This design was run with a modified .lib file in place of the original IHP SG13G2 PDK's. Gate delays, capacitances and power were changed (see the excerpt below), so these are not the results of the original IHP SG13G2. The PDK's .lef, .gds and wire RC files are unchanged.

<file path="src/rtl/instr_fetch_unit.sv">
// Instruction fetch unit: walks a 16-word instruction memory and hands one
// registered instruction per cycle to decode under a Valid/Ready handshake.
// Handles execute-stage redirects, the HALT opcode, and a saturating
// delivered-instruction counter.
// Optional build macro: IFU_EARLY_JUMP_EN -- resolve J targets at fetch time.
module instr_fetch_unit (
  input  logic        Clk,
  input  logic        Rst_n,
  output logic [31:0] Addr,
  input  logic [31:0] InstrIn,
  input  logic        Redirect,
  input  logic [31:0] RedirectAddr,
  output logic [31:0] InstrOut,
  output logic [31:0] PcOut,
  output logic        Valid,
  input  logic        Ready,
  output logic        Halted,
  output logic [15:0] FetchCount
);

  localparam logic [5:0] OP_HALT = 6'b111111;
  localparam logic [5:0] OP_J    = 6'b010001;

  typedef enum logic [1:0] {
    INIT  = 2'd0,
    FETCH = 2'd1,
    HALT  = 2'd2
  } state_t;

  state_t      state_q, state_d;
  logic [3:0]  pc_q, pc_d;
  logic [31:0] instr_q, instr_d;
  logic [3:0]  pcout_q, pcout_d;
  logic        valid_q, valid_d;
  logic        halted_q, halted_d;
  logic [15:0] count_q;

  logic [3:0]  pc_seq;
  logic [5:0]  opcode;
  logic        accept;

  // Only the low four redirect bits address the 16-word memory.
  logic        unused_redirect_bits;
  assign unused_redirect_bits = ^RedirectAddr[31:4];

  assign opcode = InstrIn[31:26];
  assign accept = valid_q && Ready;

  // Sequential next pc: either the wrapped increment or an early J target.
  always_comb begin
    pc_seq = pc_q + 4'd1;
`ifdef IFU_EARLY_JUMP_EN
    if (opcode == OP_J) pc_seq = InstrIn[3:0];
`endif
  end

  // Next-state and datapath decisions; a redirect overrides everything else.
  always_comb begin
    // NOTE: every output of this block gets a hold default first, so no path
    // leaves a variable unassigned and no latch is inferred.
    state_d  = state_q;
    pc_d     = pc_q;
    instr_d  = instr_q;
    pcout_d  = pcout_q;
    valid_d  = valid_q;
    halted_d = halted_q;

    if (Redirect) begin
      // The in-flight instruction is dropped; fetch restarts at the target.
      pc_d     = RedirectAddr[3:0];
      valid_d  = 1'b0;
      halted_d = 1'b0;
      state_d  = FETCH;
    end else begin
      unique case (state_q)
        INIT: begin
          // One idle cycle lets the memory finish its first-edge load.
          state_d = FETCH;
        end
        FETCH: begin
          if (!valid_q || Ready) begin
            instr_d = InstrIn;
            pcout_d = pc_q;
            valid_d = 1'b1;
            if (opcode == OP_HALT) begin
              // HALT is still delivered, but pc parks on it.
              state_d  = HALT;
              halted_d = 1'b1;
            end else begin
              pc_d = pc_seq;
            end
          end
        end
        HALT: begin
          // No further captures; the HALT word drains once decode takes it.
          if (Ready) valid_d = 1'b0;
        end
        default: state_d = INIT;
      endcase
    end
  end

  // FSM state register.
  always_ff @(posedge Clk or negedge Rst_n) begin
    // NOTE: sequential state uses non-blocking assignments so every register
    // samples pre-edge values regardless of block ordering.
    if (!Rst_n) state_q <= INIT;
    else        state_q <= state_d;
  end

  // Fetch datapath registers: pc, captured instruction and its address.
  always_ff @(posedge Clk or negedge Rst_n) begin
    if (!Rst_n) begin
      pc_q     <= 4'd0;
      instr_q  <= 32'd0;
      pcout_q  <= 4'd0;
      valid_q  <= 1'b0;
      halted_q <= 1'b0;
    end else begin
      pc_q     <= pc_d;
      instr_q  <= instr_d;
      pcout_q  <= pcout_d;
      valid_q  <= valid_d;
      halted_q <= halted_d;
    end
  end

  // Delivered-instruction counter; counts an accept even when it coincides
  // with a redirect, and sticks at all-ones instead of wrapping.
  always_ff @(posedge Clk or negedge Rst_n) begin
    if (!Rst_n)                             count_q <= 16'd0;
    else if (accept && count_q != 16'hFFFF) count_q <= count_q + 16'd1;
  end

  assign Addr       = {28'd0, pc_q};
  assign InstrOut   = instr_q;
  assign PcOut      = {28'd0, pcout_q};
  assign Valid      = valid_q;
  assign Halted     = halted_q;
  assign FetchCount = count_q;

endmodule
</file>
<file path="config.mk">
export PLATFORM = ihp-sg13g2
export DESIGN_NAME = instr_fetch_unit
export DESIGN_NICKNAME = d
export VERILOG_FILES = /design/src/rtl/instr_fetch_unit.sv
export SDC_FILE = /design/constraint.sdc
export NUM_CORES = 1
export LEC_CHECK = 0
export ABC_AREA = 1
export BUFFER_PORTS_ARGS = -buffer_cell sg13g2_buf_2
export CORE_MARGIN = 20
export CORE_UTILIZATION = 44
export DETAILED_ROUTE_END_ITERATION = 7
export GPL_TIMING_DRIVEN = 0
export HOLD_SLACK_MARGIN = 0.15
export LIB_FILES = /design/modified/sg13g2_stdcell_typ_1p20V_25C.lib
export PLACE_DENSITY = 0.88
export SLEW_MARGIN = 20
export SYNTH_ARGS = -nofsm -noshare
export SYNTH_HDL_FRONTEND = slang
export SYNTH_SLANG_ARGS = --single-unit
export TNS_END_PERCENT = 100
</file>
<file path="constraint.sdc">
create_clock -name Clk -period 1.2 [get_ports Clk]
set_clock_uncertainty 0.2 [all_clocks]
set_input_delay 0.12 -clock Clk [delete_from_list [all_inputs] [get_ports Clk]]
set_output_delay 0.12 -clock Clk [all_outputs]
set_load 0.05 [all_outputs]
</file>
<file path="ihp-sg13g2_excerpts/config.mk">
# Some lines of ihp-sg13g2/config.mk
# A value set with ?= is a default, which the design's own settings replace.
export DONT_USE_CELLS += \
sg13g2_lgcp_1 \
sg13g2_sighold \
sg13g2_slgcp_1 \
sg13g2_dfrbp_2
export CORE_MARGIN ?= 17.5
export PLACE_DENSITY ?= 0.65
export MIN_ROUTING_LAYER    ?= Metal2
export MAX_ROUTING_LAYER    ?= Metal5
</file>
<file path="ihp-sg13g2_excerpts/tech.lef">
# Some lines of ihp-sg13g2/lef/sg13g2_tech.lef
LAYER Metal2
  TYPE ROUTING ;
  DIRECTION VERTICAL ;
  PITCH 0.48 ;
  WIDTH 0.20 ;
END Metal2
LAYER Metal3
  TYPE ROUTING ;
  DIRECTION HORIZONTAL ;
  PITCH 0.42 ;
  WIDTH 0.20 ;
END Metal3
LAYER Metal4
  TYPE ROUTING ;
  DIRECTION VERTICAL ;
  PITCH 0.48 ;
  WIDTH 0.20 ;
END Metal4
LAYER Metal5
  TYPE ROUTING ;
  DIRECTION HORIZONTAL ;
  PITCH 0.42 ;
  WIDTH 0.20 ;
END Metal5
# Some lines of ihp-sg13g2/lef/sg13g2_stdcell.lef
SITE CoreSite
  CLASS CORE ;
  SIZE 0.48 BY 3.78 ;
END CoreSite
</file>
<file path="ihp-sg13g2_excerpts/setRC.tcl">
# Some lines of ihp-sg13g2/setRC.tcl
# Resistance in kohm and capacitance in pF, per um of wire. Final timing uses extracted values instead.
set_layer_rc -layer Metal2 -resistance 2.53519E-03 -capacitance 1.69121E-04
set_layer_rc -layer Metal3 -resistance 1.54329E-03 -capacitance 1.82832E-04
set_layer_rc -layer Metal4 -resistance 6.31424E-04 -capacitance 1.66454E-04
set_layer_rc -layer Metal5 -resistance 6.84051E-04 -capacitance 8.57431E-05
set_wire_rc -signal -resistance 2.07259E-03 -capacitance 1.73072E-04
set_wire_rc -clock -resistance 2.48603E-03 -capacitance 1.44812E-04
</file>
<file path="ihp-sg13g2_excerpts/modified/cells.lib">
/* modified .lib (not the original values) */
/* Excerpt of the modified library that the flow read. Cells: for some kinds of gate, the type with
   the most instances after synthesis of the first run. It also covers part of the worst setup path
   after synthesis of the first run. Some of that path's arcs have their delay table, with only the
   index points near the path's slews and loads. Of an arc's conditions, only those that set its
   delay on the path are kept. Further tables are examples, with their first few index points only.
   Other cells, attributes and tables are omitted. */
/* /design/modified/sg13g2_stdcell_typ_1p20V_25C.lib (modified) */
library (sg13g2_stdcell_typ_1p20V_25C) {
  delay_model : table_lookup;
  capacitive_load_unit (1,pf);
  leakage_power_unit : "1pW";
  time_unit : "1ns";
  voltage_unit : "1V";
  input_threshold_pct_fall : 50;
  input_threshold_pct_rise : 50;
  nom_voltage : 1.2;
  output_threshold_pct_fall : 50;
  output_threshold_pct_rise : 50;
  slew_lower_threshold_pct_fall : 20;
  slew_lower_threshold_pct_rise : 20;
  slew_upper_threshold_pct_fall : 80;
  slew_upper_threshold_pct_rise : 80;
  power_lut_template (POWER_7x7ds1) {
    variable_1 : input_transition_time;
    variable_2 : total_output_net_capacitance;
  }
  lu_table_template (TIMING_DELAY_7x7ds1) {
    variable_1 : input_net_transition;
    variable_2 : total_output_net_capacitance;
  }
  power_lut_template (passive_POWER_7x1ds1) {
    variable_1 : input_transition_time;
  }
  cell (sg13g2_a21oi_1) {
    area : 9.072;
    cell_leakage_power : 60.6728;
    pin (Y) {
      direction : "output";
      function : "!((A1*A2)+B1)";
      timing () {
        related_pin : "A1";
        timing_sense : negative_unate;
        timing_type : combinational;
        cell_rise (TIMING_DELAY_7x7ds1) {
          index_1 ("0.0186, 0.0966");
          index_2 ("0.001, 0.0234");
          values ( \
            "0.0464411, 0.176916", \
            "0.0719213, 0.20905" \
          );
        }
      }
    }
    pin (A1) {
      direction : "input";
      capacitance : 0.00280295;
    }
    pin (A2) {
      direction : "input";
      capacitance : 0.00283603;
    }
    pin (B1) {
      direction : "input";
      capacitance : 0.00267681;
    }
  }
  cell (sg13g2_and3_1) {
    area : 12.7008;
    cell_leakage_power : 70.3978;
    pin (X) {
      direction : "output";
      function : "(A*B*C)";
      timing () {
        related_pin : "A";
        timing_sense : positive_unate;
        timing_type : combinational;
        cell_rise (TIMING_DELAY_7x7ds1) {
          index_1 ("0.0186, 0.0966, 0.174");
          index_2 ("0.001, 0.0234");
          values ( \
            "0.0521422, 0.0959946", \
            "0.070586, 0.114734", \
            "0.0840124, 0.129051" \
          );
        }
      }
    }
    pin (A) {
      direction : "input";
      capacitance : 0.00192715;
    }
    pin (B) {
      direction : "input";
      capacitance : 0.00191095;
    }
    pin (C) {
      direction : "input";
      capacitance : 0.00191708;
    }
  }
  cell (sg13g2_buf_1) {
    area : 7.2576;
    cell_leakage_power : 47.4363;
    pin (X) {
      direction : "output";
      function : "A";
      internal_power () {
        related_pin : "A";
        rise_power (POWER_7x7ds1) {
          index_1 ("0.0186, 0.0966");
          index_2 ("0.001, 0.0234");
          values ( \
            "0.00622872, 0.00667562", \
            "0.00593292, 0.00629923" \
          );
        }
      }
    }
    pin (A) {
      direction : "input";
      capacitance : 0.00228602;
    }
  }
  cell (sg13g2_buf_8) {
    area : 23.5872;
    pin (X) {
      direction : "output";
      function : "A";
      timing () {
        related_pin : "A";
        timing_sense : positive_unate;
        timing_type : combinational;
        cell_rise (TIMING_DELAY_7x7ds1) {
          index_1 ("0.0966, 0.174");
          index_2 ("0.001, 0.1872");
          values ( \
            "0.10211, 0.182788", \
            "0.128921, 0.211739" \
          );
        }
      }
    }
    pin (A) {
      direction : "input";
      capacitance : 0.00865144;
    }
  }
  cell (sg13g2_dfrbpq_1) {
    area : 48.9888;
    cell_leakage_power : 275.679;
    pin (Q) {
      direction : "output";
      function : "IQ";
      timing () {
        related_pin : "CLK";
        timing_sense : non_unate;
        timing_type : rising_edge;
        cell_fall (TIMING_DELAY_7x7ds1) {
          index_1 ("0.0186, 0.0966");
          index_2 ("0.039, 0.0648");
          values ( \
            "0.177924, 0.219627", \
            "0.20557, 0.247252" \
          );
        }
      }
    }
    pin (CLK) {
      direction : "input";
      capacitance : 0.00254811;
      internal_power () {
        rise_power (passive_POWER_7x1ds1) {
          index_1 ("0.0186, 0.0966");
          values ( \
            "0.00950025, 0.00916803" \
          );
        }
      }
    }
    pin (D) {
      direction : "input";
      capacitance : 0.00130605;
    }
    pin (RESET_B) {
      direction : "input";
      capacitance : 0.00467973;
    }
    ff (IQ,IQN) {
      clear : "RESET_B'";
      clocked_on : "CLK";
      next_state : "D";
    }
  }
  cell (sg13g2_inv_1) {
    area : 5.4432;
    cell_leakage_power : 36.5419;
    pin (Y) {
      direction : "output";
      function : "!(A)";
    }
    pin (A) {
      direction : "input";
      capacitance : 0.00286745;
    }
  }
  cell (sg13g2_inv_2) {
    area : 7.2576;
    pin (Y) {
      direction : "output";
      function : "!(A)";
      timing () {
        related_pin : "A";
        timing_sense : negative_unate;
        timing_type : combinational;
        cell_fall (TIMING_DELAY_7x7ds1) {
          index_1 ("0.0186, 0.0966");
          index_2 ("0.001, 0.0468");
          values ( \
            "0.0192061, 0.0795503", \
            "0.0379821, 0.130146" \
          );
        }
      }
    }
    pin (A) {
      direction : "input";
      capacitance : 0.00567488;
    }
  }
  cell (sg13g2_mux2_1) {
    area : 18.144;
    cell_leakage_power : 187.218;
    pin (X) {
      direction : "output";
      function : "(!S*A0)+(S*A1)";
      timing () {
        related_pin : "S";
        timing_sense : negative_unate;
        timing_type : combinational;
        when : "(A0 * !A1)";
        cell_fall (TIMING_DELAY_7x7ds1) {
          index_1 ("0.0186, 0.0966");
          index_2 ("0.001, 0.0234");
          values ( \
            "0.130291, 0.192403", \
            "0.161672, 0.223717" \
          );
        }
      }
      internal_power () {
        related_pin : "S";
        rise_power (POWER_7x7ds1) {
          index_1 ("0.0186, 0.0966");
          index_2 ("0.001, 0.0234");
          values ( \
            "0.00816909, 0.00851163", \
            "0.00808689, 0.00841206" \
          );
        }
      }
    }
    pin (A0) {
      direction : "input";
      capacitance : 0.00258591;
    }
    pin (A1) {
      direction : "input";
      capacitance : 0.00268269;
    }
    pin (S) {
      direction : "input";
      capacitance : 0.00469679;
    }
  }
  cell (sg13g2_nand2_1) {
    area : 7.2576;
    cell_leakage_power : 64.184;
    pin (Y) {
      direction : "output";
      function : "!(A*B)";
      timing () {
        related_pin : "A";
        timing_sense : negative_unate;
        timing_type : combinational;
        cell_rise (TIMING_DELAY_7x7ds1) {
          index_1 ("0.0186, 0.0966");
          index_2 ("0.001, 0.0234, 0.039");
          values ( \
            "0.0215821, 0.0825173, 0.123591", \
            "0.0415203, 0.123037, 0.165576" \
          );
        }
      }
    }
    pin (A) {
      direction : "input";
      capacitance : 0.00303023;
    }
    pin (B) {
      direction : "input";
      capacitance : 0.00312703;
    }
  }
  cell (sg13g2_nor2_1) {
    area : 7.2576;
    cell_leakage_power : 37.3156;
    pin (Y) {
      direction : "output";
      function : "!(A+B)";
    }
    pin (A) {
      direction : "input";
      capacitance : 0.00264539;
    }
    pin (B) {
      direction : "input";
      capacitance : 0.00253958;
    }
  }
  cell (sg13g2_nor2_2) {
    area : 10.8864;
    pin (Y) {
      direction : "output";
      function : "!(A+B)";
      timing () {
        related_pin : "B";
        timing_sense : negative_unate;
        timing_type : combinational;
        cell_rise (TIMING_DELAY_7x7ds1) {
          index_1 ("0.0186, 0.0966");
          index_2 ("0.039, 0.0648");
          values ( \
            "0.133377, 0.20218", \
            "0.165531, 0.234816" \
          );
        }
      }
    }
    pin (A) {
      direction : "input";
      capacitance : 0.00504889;
    }
    pin (B) {
      direction : "input";
      capacitance : 0.00487576;
    }
  }
  cell (sg13g2_o21ai_1) {
    area : 9.072;
    cell_leakage_power : 106.378;
    pin (Y) {
      direction : "output";
      function : "!((A1+A2)*B1)";
      timing () {
        related_pin : "A1";
        timing_sense : negative_unate;
        timing_type : combinational;
        cell_rise (TIMING_DELAY_7x7ds1) {
          index_1 ("0.0186, 0.0966, 0.174");
          index_2 ("0.001, 0.0234");
          values ( \
            "0.0534732, 0.178902", \
            "0.0762786, 0.204826", \
            "0.0911072, 0.227012" \
          );
        }
      }
    }
    pin (A1) {
      direction : "input";
      capacitance : 0.0030344;
    }
    pin (A2) {
      direction : "input";
      capacitance : 0.00300654;
    }
    pin (B1) {
      direction : "input";
      capacitance : 0.00288867;
    }
  }
  cell (sg13g2_tielo) {
    area : 7.2576;
    cell_leakage_power : 37.6012;
    pin (L_LO) {
      direction : "output";
      function : "0";
    }
  }
  cell (sg13g2_xnor2_1) {
    area : 14.5152;
    cell_leakage_power : 116.86;
    pin (Y) {
      direction : "output";
      function : "!(A^B)";
      timing () {
        related_pin : "A";
        timing_sense : non_unate;
        timing_type : combinational;
        cell_rise (TIMING_DELAY_7x7ds1) {
          index_1 ("0.0186, 0.0966");
          index_2 ("0.001, 0.0234, 0.039");
          values ( \
            "0.042429, 0.145404, 0.215551", \
            "0.0639115, 0.170495, 0.240926" \
          );
        }
      }
    }
    pin (A) {
      direction : "input";
      capacitance : 0.00584666;
    }
    pin (B) {
      direction : "input";
      capacitance : 0.00529184;
    }
  }
}
</file>
# results with the modified .lib
# The excerpt's cells in the synthesized netlist of the first run
[synth_cells_by_type] lib_cell="dfrbpq_1" count=60 total_area_um2=2939.3
[synth_cells_by_type] lib_cell="buf_1" count=57 total_area_um2=413.7
[synth_cells_by_type] lib_cell="mux2_1" count=31 total_area_um2=562.5
[synth_cells_by_type] lib_cell="nor2_1" count=28 total_area_um2=203.2
[synth_cells_by_type] lib_cell="inv_1" count=16 total_area_um2=87.1
[synth_cells_by_type] lib_cell="nand2_1" count=13 total_area_um2=94.3
[synth_cells_by_type] lib_cell="a21oi_1" count=10 total_area_um2=90.7
[synth_cells_by_type] lib_cell="o21ai_1" count=9 total_area_um2=81.6
[synth_cells_by_type] lib_cell="xnor2_1" count=8 total_area_um2=116.1
[synth_cells_by_type] lib_cell="and3_1" count=6 total_area_um2=76.2
[synth_cells_by_type] lib_cell="buf_8" count=4 total_area_um2=94.3
[synth_cells_by_type] lib_cell="inv_2" count=2 total_area_um2=14.5
[synth_cells_by_type] lib_cell="nor2_2" count=1 total_area_um2=10.9
[synth_cells_by_type] lib_cell="tielo" count=1 total_area_um2=7.3
[synth_cells_by_type] lib_cell="other types (15)" count=32 total_area_um2=337.4
[synth_cells_by_type] lib_cell="total" count=278 total_area_um2=5129.2

# Worst setup path after synthesis of the first run, arc by arc
# Ideal clock, no wire load.
[synth_path_start] path_kind="register to register" launch_clock_arrival_ns=0.0000
[synth_path_arcs] lib_cell="dfrbpq_1" pins="CLK to Q" edge_in_out="rise to fall" input_slew_ns=0.0000 fanout=4 output_load_pF=0.0572 cell_delay_ns=0.2007
[synth_path_arcs] lib_cell="nor2b_2" pins="B_N to Y" edge_in_out="fall to fall" input_slew_ns=0.1309 fanout=2 output_load_pF=0.0073 cell_delay_ns=0.1161
[synth_path_arcs] lib_cell="nor3_2" pins="C to Y" edge_in_out="fall to rise" input_slew_ns=0.0297 fanout=1 output_load_pF=0.0058 cell_delay_ns=0.0656
[synth_path_arcs] lib_cell="inv_2" pins="A to Y" edge_in_out="rise to fall" input_slew_ns=0.0680 fanout=3 output_load_pF=0.0103 cell_delay_ns=0.0474
[synth_path_arcs] lib_cell="nor2_2" pins="B to Y" edge_in_out="fall to rise" input_slew_ns=0.0335 fanout=5 output_load_pF=0.0399 cell_delay_ns=0.1420
[synth_path_arcs] lib_cell="buf_8" pins="A to X" edge_in_out="rise to rise" input_slew_ns=0.1658 fanout=10 output_load_pF=0.0474 cell_delay_ns=0.1467
[synth_path_arcs] lib_cell="mux2_1" pins="S to X" edge_in_out="rise to fall" input_slew_ns=0.0468 fanout=1 output_load_pF=0.0013 cell_delay_ns=0.1425
[synth_path_end] arrival_ns=0.8609 required_ns=0.9111 slack_ns=0.0502

# results with the modified .lib
==> impl_metrics.toml, run 1 <==
[detailed_routing]
drt_first_pass_iters = 4
post_drt_via_cell_ratio = 5.21
totalWireLength_um = 17900
wl_metal4_um = 1110
dr_wl_metal3_um = 5940
drt_iter0_drc = 274
ant_nets = 0
wl_per_cell_um = 31.4
vias = 2964
drc = 0
metal2_length_um = 10800

[sta]
finalWorstPathRequiredPeriod_ns = 1.22
finalHoldViolCount = 17
slew-limit-headroom_pct = 89.7
fmax_ghz = 0.821
drv_fanout = 1
setup_viol = 2
finalCritPeriodShare_pct = 102
tightest_slew_ns = 0.259
drv_slew = 0
finalWorstSetupSlack_ns = -0.0184
timing.hold.ws_ns = -0.173

[worst_setup_path]
cp.required_ns = 1.28
r2r-end = "InstrOut[8]"
cpMaxStageDelayCell = "mux2_1"
cpMostUsedCell = "buf_8"
max_stage_delay_ns = 0.19
critical_path.cell_chain = "nor2b_2 > nor3_2 > inv_2 > nor2_2 > buf_8 > buf_8 > buf_1 > mux2_1"
r2r_cells = 8
crit_start = "Valid"
cp-start-kind = "flop"
end_kind = "flop"
r2r_slack_ns = -0.02
crit_cells = 8
crit_type = "flop to flop"
critPathArrivalTime_ns = 1.30
r2r-start = "Valid"
critPathBufInv = 4
worstSetupEndpoint = "InstrOut[8]"
critPathTopFamily = "buffers and inverters"
cp_max_fo = 5

[global_route]
grt-ovfl-total = 0
grt_pass1_wl_um = 23100
antenna_found_initial = 0
grt_pass1_vias = 2850
grt.total_usage_pct = 10.1
grt_max_degree = 17

[final_layout]
drive_gt1_share_pct = 24.6
finish.utilization_pct = 78.8
antenna_cells = 0
finalNetCount = 635
synthToLayoutAreaGrowth_pct = 68.6
design_area_um2 = 8650

[yosys]
synth-xor-area-share_pct = 2.55
syn_area_per_cell_um2 = 18.5
synth_cell_types = 29
yosys_most_used_dff = "dfrbpq_1"
yosysMostFrequentCell = "dfrbpq_1"
ys_seq_area_share_pct = 57.3
yosysTopAreaCell = "dfrbpq_1"
synth_cells = 278
synth_area_leaders = "dfrbpq_1 57%, mux2_1 11%, buf_1 8.1%"
synth_area_um2 = 5130
synth_comb_area_leader = "simple AND/OR/NAND/NOR gates"
synth_top_area_share_pct = 57.3
synth_compound_area_share_pct = 3.78
ys_ff_latch = 60
synthMuxAreaShare_pct = 11.4
ys_warn_count = 1
synth-simple-area-share_pct = 12.8
netlist_top_cells_count = "60 x dfrbpq_1, 57 x buf_1, 31 x mux2_1"

[die]
die_h_um = 148
tapCellCount = 0
dieArea_um2 = 21900
dieWidth_um = 148
core_um2 = 11000
ios = 182
row_count = 27
start_util_pct = 46.7

[clock_network]
clk_pin_slew_ns = 0.04
cts-htree-levels = 4
cts_sinks = 60
cts_buffers = 17
cts_tree = "built"
clockBufferDepth = 2
clk_latency_ns = 0.37
cts_root_buf = "buf_4"

[job]
cap_violations = 0

[placed_design]
place_area_um2 = 6510
detailed_place_hpwl_um = 9970
gp_routability_congestion = 0.587
port_buffers = 97

[power_and_ir_drop]
vdd_drop_max_mv = 9.15
power.density_nw_per_um2 = 756
p_leak_uw = 0.133

[worst_hold_path]
hold_path.class = "input port to flop"

[outcome]
status = "finished with violations"
violations = "hold timing, fanout limit, setup timing"
## cells in the final DEF, fill, tap and decap left out, drive strengths merged, types with 9 or more instances in the layout
master | netlist | routed
buf | 62 | 201
tielo | 1 | 56
dlygate4sd3 | 0 | 97
o21ai | 9 | 9
dfrbpq | 60 | 60
inv | 18 | 18
mux2 | 32 | 32
nand2 | 15 | 15
nor2 | 29 | 29
a21oi | 10 | 10
## area by class of cell
type | count | area [um^2]
inverters | 18 | 102
multi-input cells | 137 | 1570
tie cells | 56 | 406
plain buffers | 62 | 517
clock buffers | 21 | 428
flip-flops and latches | 60 | 2940
fillers | 409 | 2320
repair buffers | 215 | 2690
## metal layers
metal,GRT usage [%],part of all wire (%)
Metal4,0.958,6.2
Metal3,12.3,33
Metal2,29.5,61
Metal5,0,0.034
## sequential cells by signal, summed over array words and instances, names as in the netlist
name	cells
state_q	2
Halted	1
Valid	1
InstrOut	32
pc_q	4
pcout_q	4
FetchCount	16
## repair_timing
item	in CTS	in global routing
endpoints found under the setup margin	28	37
endpoints found under the hold margin	71	60
resized for setup	13	1
pin swaps	1	2
hold buffers	78	19
setup buffers	5	2
## logic make-up (layout without fill, tap and decap cells)
logic type / after synthesis / in the layout
compound gates: 21 / 21
xor+xnor: 9 / 9
buf+inv: 80 / 316
flops: 60 / 60
mux: 32 / 32
other cells: 1 / 56
simple gates: 75 / 75
## worst min-delay path, delay by kind of cell
| family | cells | cell delay, ns |
|---|---|---|
| buf+inv | 2 | 0.19 |
| compound gates | 1 | 0.05 |
## through the flow
stage / total power (uW) / std cells / setup WS [ns] / hold WS, ns / setup TNS [ns]
6_report: 6540 / 569 / -0.0184 / -0.173 / -0.0195
5_1_grt: 6740 / 569 / -0.0252 / -0.173 / -0.0736
4_1_cts: 6270 / 548 / -0.00173 / -0.241 / -0.00252
3_5_place_dp: 4330 / 444 / -0.198 / 0.0135 / -7.05
3_3_place_gp: 4280 / 430 / -0.00170 / 0.00819 / -0.00825
2_1_floorplan: 3850 / 333 / 0.0502 / -0.00918 / 0
## power by group
part | switching, uW | total, uW | internal, uW
combinational | 1150 | 1940 | 793
sequential | 172 | 2820 | 2650
clock | 613 | 1780 | 1170
total | 1930 | 6540 | 4610
## worst min-delay path by stage
stage / from / to / slack (ns) / depth (start not counted)
2_1_floorplan: Rst_n / FetchCount[0] / -0.009 / 0
3_3_place_gp: FetchCount[2] / FetchCount[2] / 0.008 / 1
3_5_place_dp: FetchCount[0] / FetchCount[0] / 0.01 / 1
4_1_cts: InstrIn[17] / InstrOut[17] / -0.24 / 2
5_1_grt: Redirect / Halted / -0.17 / 3
6_report: Redirect / Halted / -0.17 / 3
(Power assumes the default switching activity.)
==> run 2, diff against run 1 <==
- BUFFER_PORTS_ARGS: -buffer_cell sg13g2_buf_2 -> not set
- DONT_BUFFER_PORTS: not set -> 1
- PLACE_DENSITY: 0.88 -> 0.7
- SKIP_CTS_REPAIR_TIMING: not set -> 1
# results with the modified .lib
==> run 2 against run 1 <==
Compared with the run above:
- the flow still finishes with violations (hold timing, fanout limit, setup timing)
- critical path depth stayed put
- sequential power rose by 22%
- sequential cell count unchanged
- register-to-register slack got worse by 0.04 ns
- clock-buffer cell count is the same
- combinational power decreased by 62%
- sequential share of layout area increased by 9.2 points
- core utilization shrank 16 points
- hold slack worse by 0.20 ns
- wire length decreased by 33%
- critical endpoint is now InstrOut[3]
- largest cell class is now sequential cells
==> impl_metrics.toml, run 2 (same netlist as run 1, synthesis figures left out) <==
[die]
dieArea_um2 = 21900
core_um2 = 11000
dieWidth_um = 148
die_h_um = 148
ios = 182
start_util_pct = 46.7
tapCellCount = 0
row_count = 27

[final_layout]
finish.utilization_pct = 62.5
fillCellCount = 514
layout_commonest_cell = "buf_1"
drive_gt1_share_pct = 13.9
antenna_cells = 0
finalNetCount = 470
synthToLayoutAreaGrowth_pct = 33.7
fin_cells = 404
layout_common_cells = "62 x buf_1, 56 x tielo, 47 x dfrbpq_1, 39 x dlygate4sd3_1, 31 x mux2_1"
largest_reg_flops = 32

[power_and_ir_drop]
p_leak_uw = 0.193
vdd_drop_max_mv = 13.2
power.density_nw_per_um2 = 862

[worst_setup_path]
crit_type = "flop to flop"
cp.required_ns = 1.27
r2r-start = "Valid"
cp_max_fo = 8
r2r_cells = 8
r2r-end = "InstrOut[3]"
r2r_slack_ns = -0.06
end_kind = "flop"
cp-start-kind = "flop"
critPathArrivalTime_ns = 1.33

[detailed_routing]
vias = 2157
totalWireLength_um = 12000
ant_nets = 0
drt_first_pass_iters = 4
wl_per_cell_um = 29.6
drc = 0
drt_iter0_drc = 118
post_drt_via_cell_ratio = 5.34

[sta]
setup_viol = 24
slew-limit-headroom_pct = 90.8
drv_fanout = 1
tightest_slew_ns = 0.232
final.setup.tns_ns = -0.909
finalWorstSetupSlack_ns = -0.0553
finalCritPeriodShare_pct = 105
rsz0062_at_grt = "true"
finalHoldViolCount = 118
timing.hold.ws_ns = -0.370
finalWorstPathRequiredPeriod_ns = 1.26
drv_slew = 0
fmax_ghz = 0.797

[global_route]
grt.total_usage_pct = 6.73
grt-ovfl-total = 0
grt_max_degree = 61
antenna_found_initial = 0
grt_pass1_wl_um = 15300
grt_pass1_vias = 2017

[clock_network]
clockBufferDepth = 2
cts_tree = "built"
cts_buffers = 17
cts_root_buf = "buf_4"
clk_latency_ns = 0.36
clk_pin_slew_ns = 0.04
cts-htree-levels = 4
cts_sinks = 60

[outcome]
violations = "hold timing, fanout limit, setup timing"
status = "finished with violations"

[job]
cap_violations = 0

[placed_design]
port_buffers = 0
dp.cells = 338
gp_routability_congestion = 0.586
detailed_place_hpwl_um = 8340

[worst_hold_path]
hold_path.class = "input port to asynchronous set/reset pin"
run 2: cell types whose count changed in the layout (fill, tap and decap cells not counted), sizes merged:
cell / before / now
buf: 201 / 94
dlygate4sd3: 97 / 39
run 2: worst max path at each step:
stage / startpoint / to / cells after the start
floorplan: Valid / InstrOut[0] / 6
global placement: Valid / InstrOut[13] / 6
detailed placement: Valid / InstrOut[11] / 7
CTS: Valid / InstrOut[11] / 7
global route: Valid / InstrOut[3] / 8
finish: Valid / InstrOut[3] / 8
run 2: metrics by stage:
stage	area, um^2	total power [uW]	worst slack (ns)
finish	6860	5910	-0.0553
global route	6860	6130	-0.109
CTS	5990	5730	-0.333
detailed placement	5560	4010	-0.321
global placement	5530	3980	-0.0616
floorplan	5530	3850	0.0502
run 2: cell type report:
type                            count  area, um^2  share of cell area, %
Timing Repair Buffer               50         871                   12.7
Tie cell                           56         406                   5.92
Sequential cell                    60        2960                   43.2
Multi-Input combinational cell    137        1570                   22.9
Buffer                             62         517                   7.54
Clock buffer                       21         428                   6.24
Inverter                           18         103                   1.51
run 2: power breakdown:
part           internal [uW]  switching (uW)
clock network           1170             572
logic                    372             368
registers               2670             765
run 2: metal layers:
layer	wire, um	track usage, %	vias up	share of wire (%)
Metal1	-	-	1097	-
Metal4	286	0	0	2.4
Metal3	4810	10.5	54	40
Metal5	0	0	-	0
Metal2	6880	17.3	1006	57
run 2: worst max-delay path, cell delays in order (launching register included):
cell and delay, ns:
dfrbpq_2 0.19, nor2b_2 0.11, nor3_2 0.07, inv_2 0.06
nor2_2 0.10, buf_8 0.12, buf_8 0.09, buf_16 0.08
mux2_1 0.16
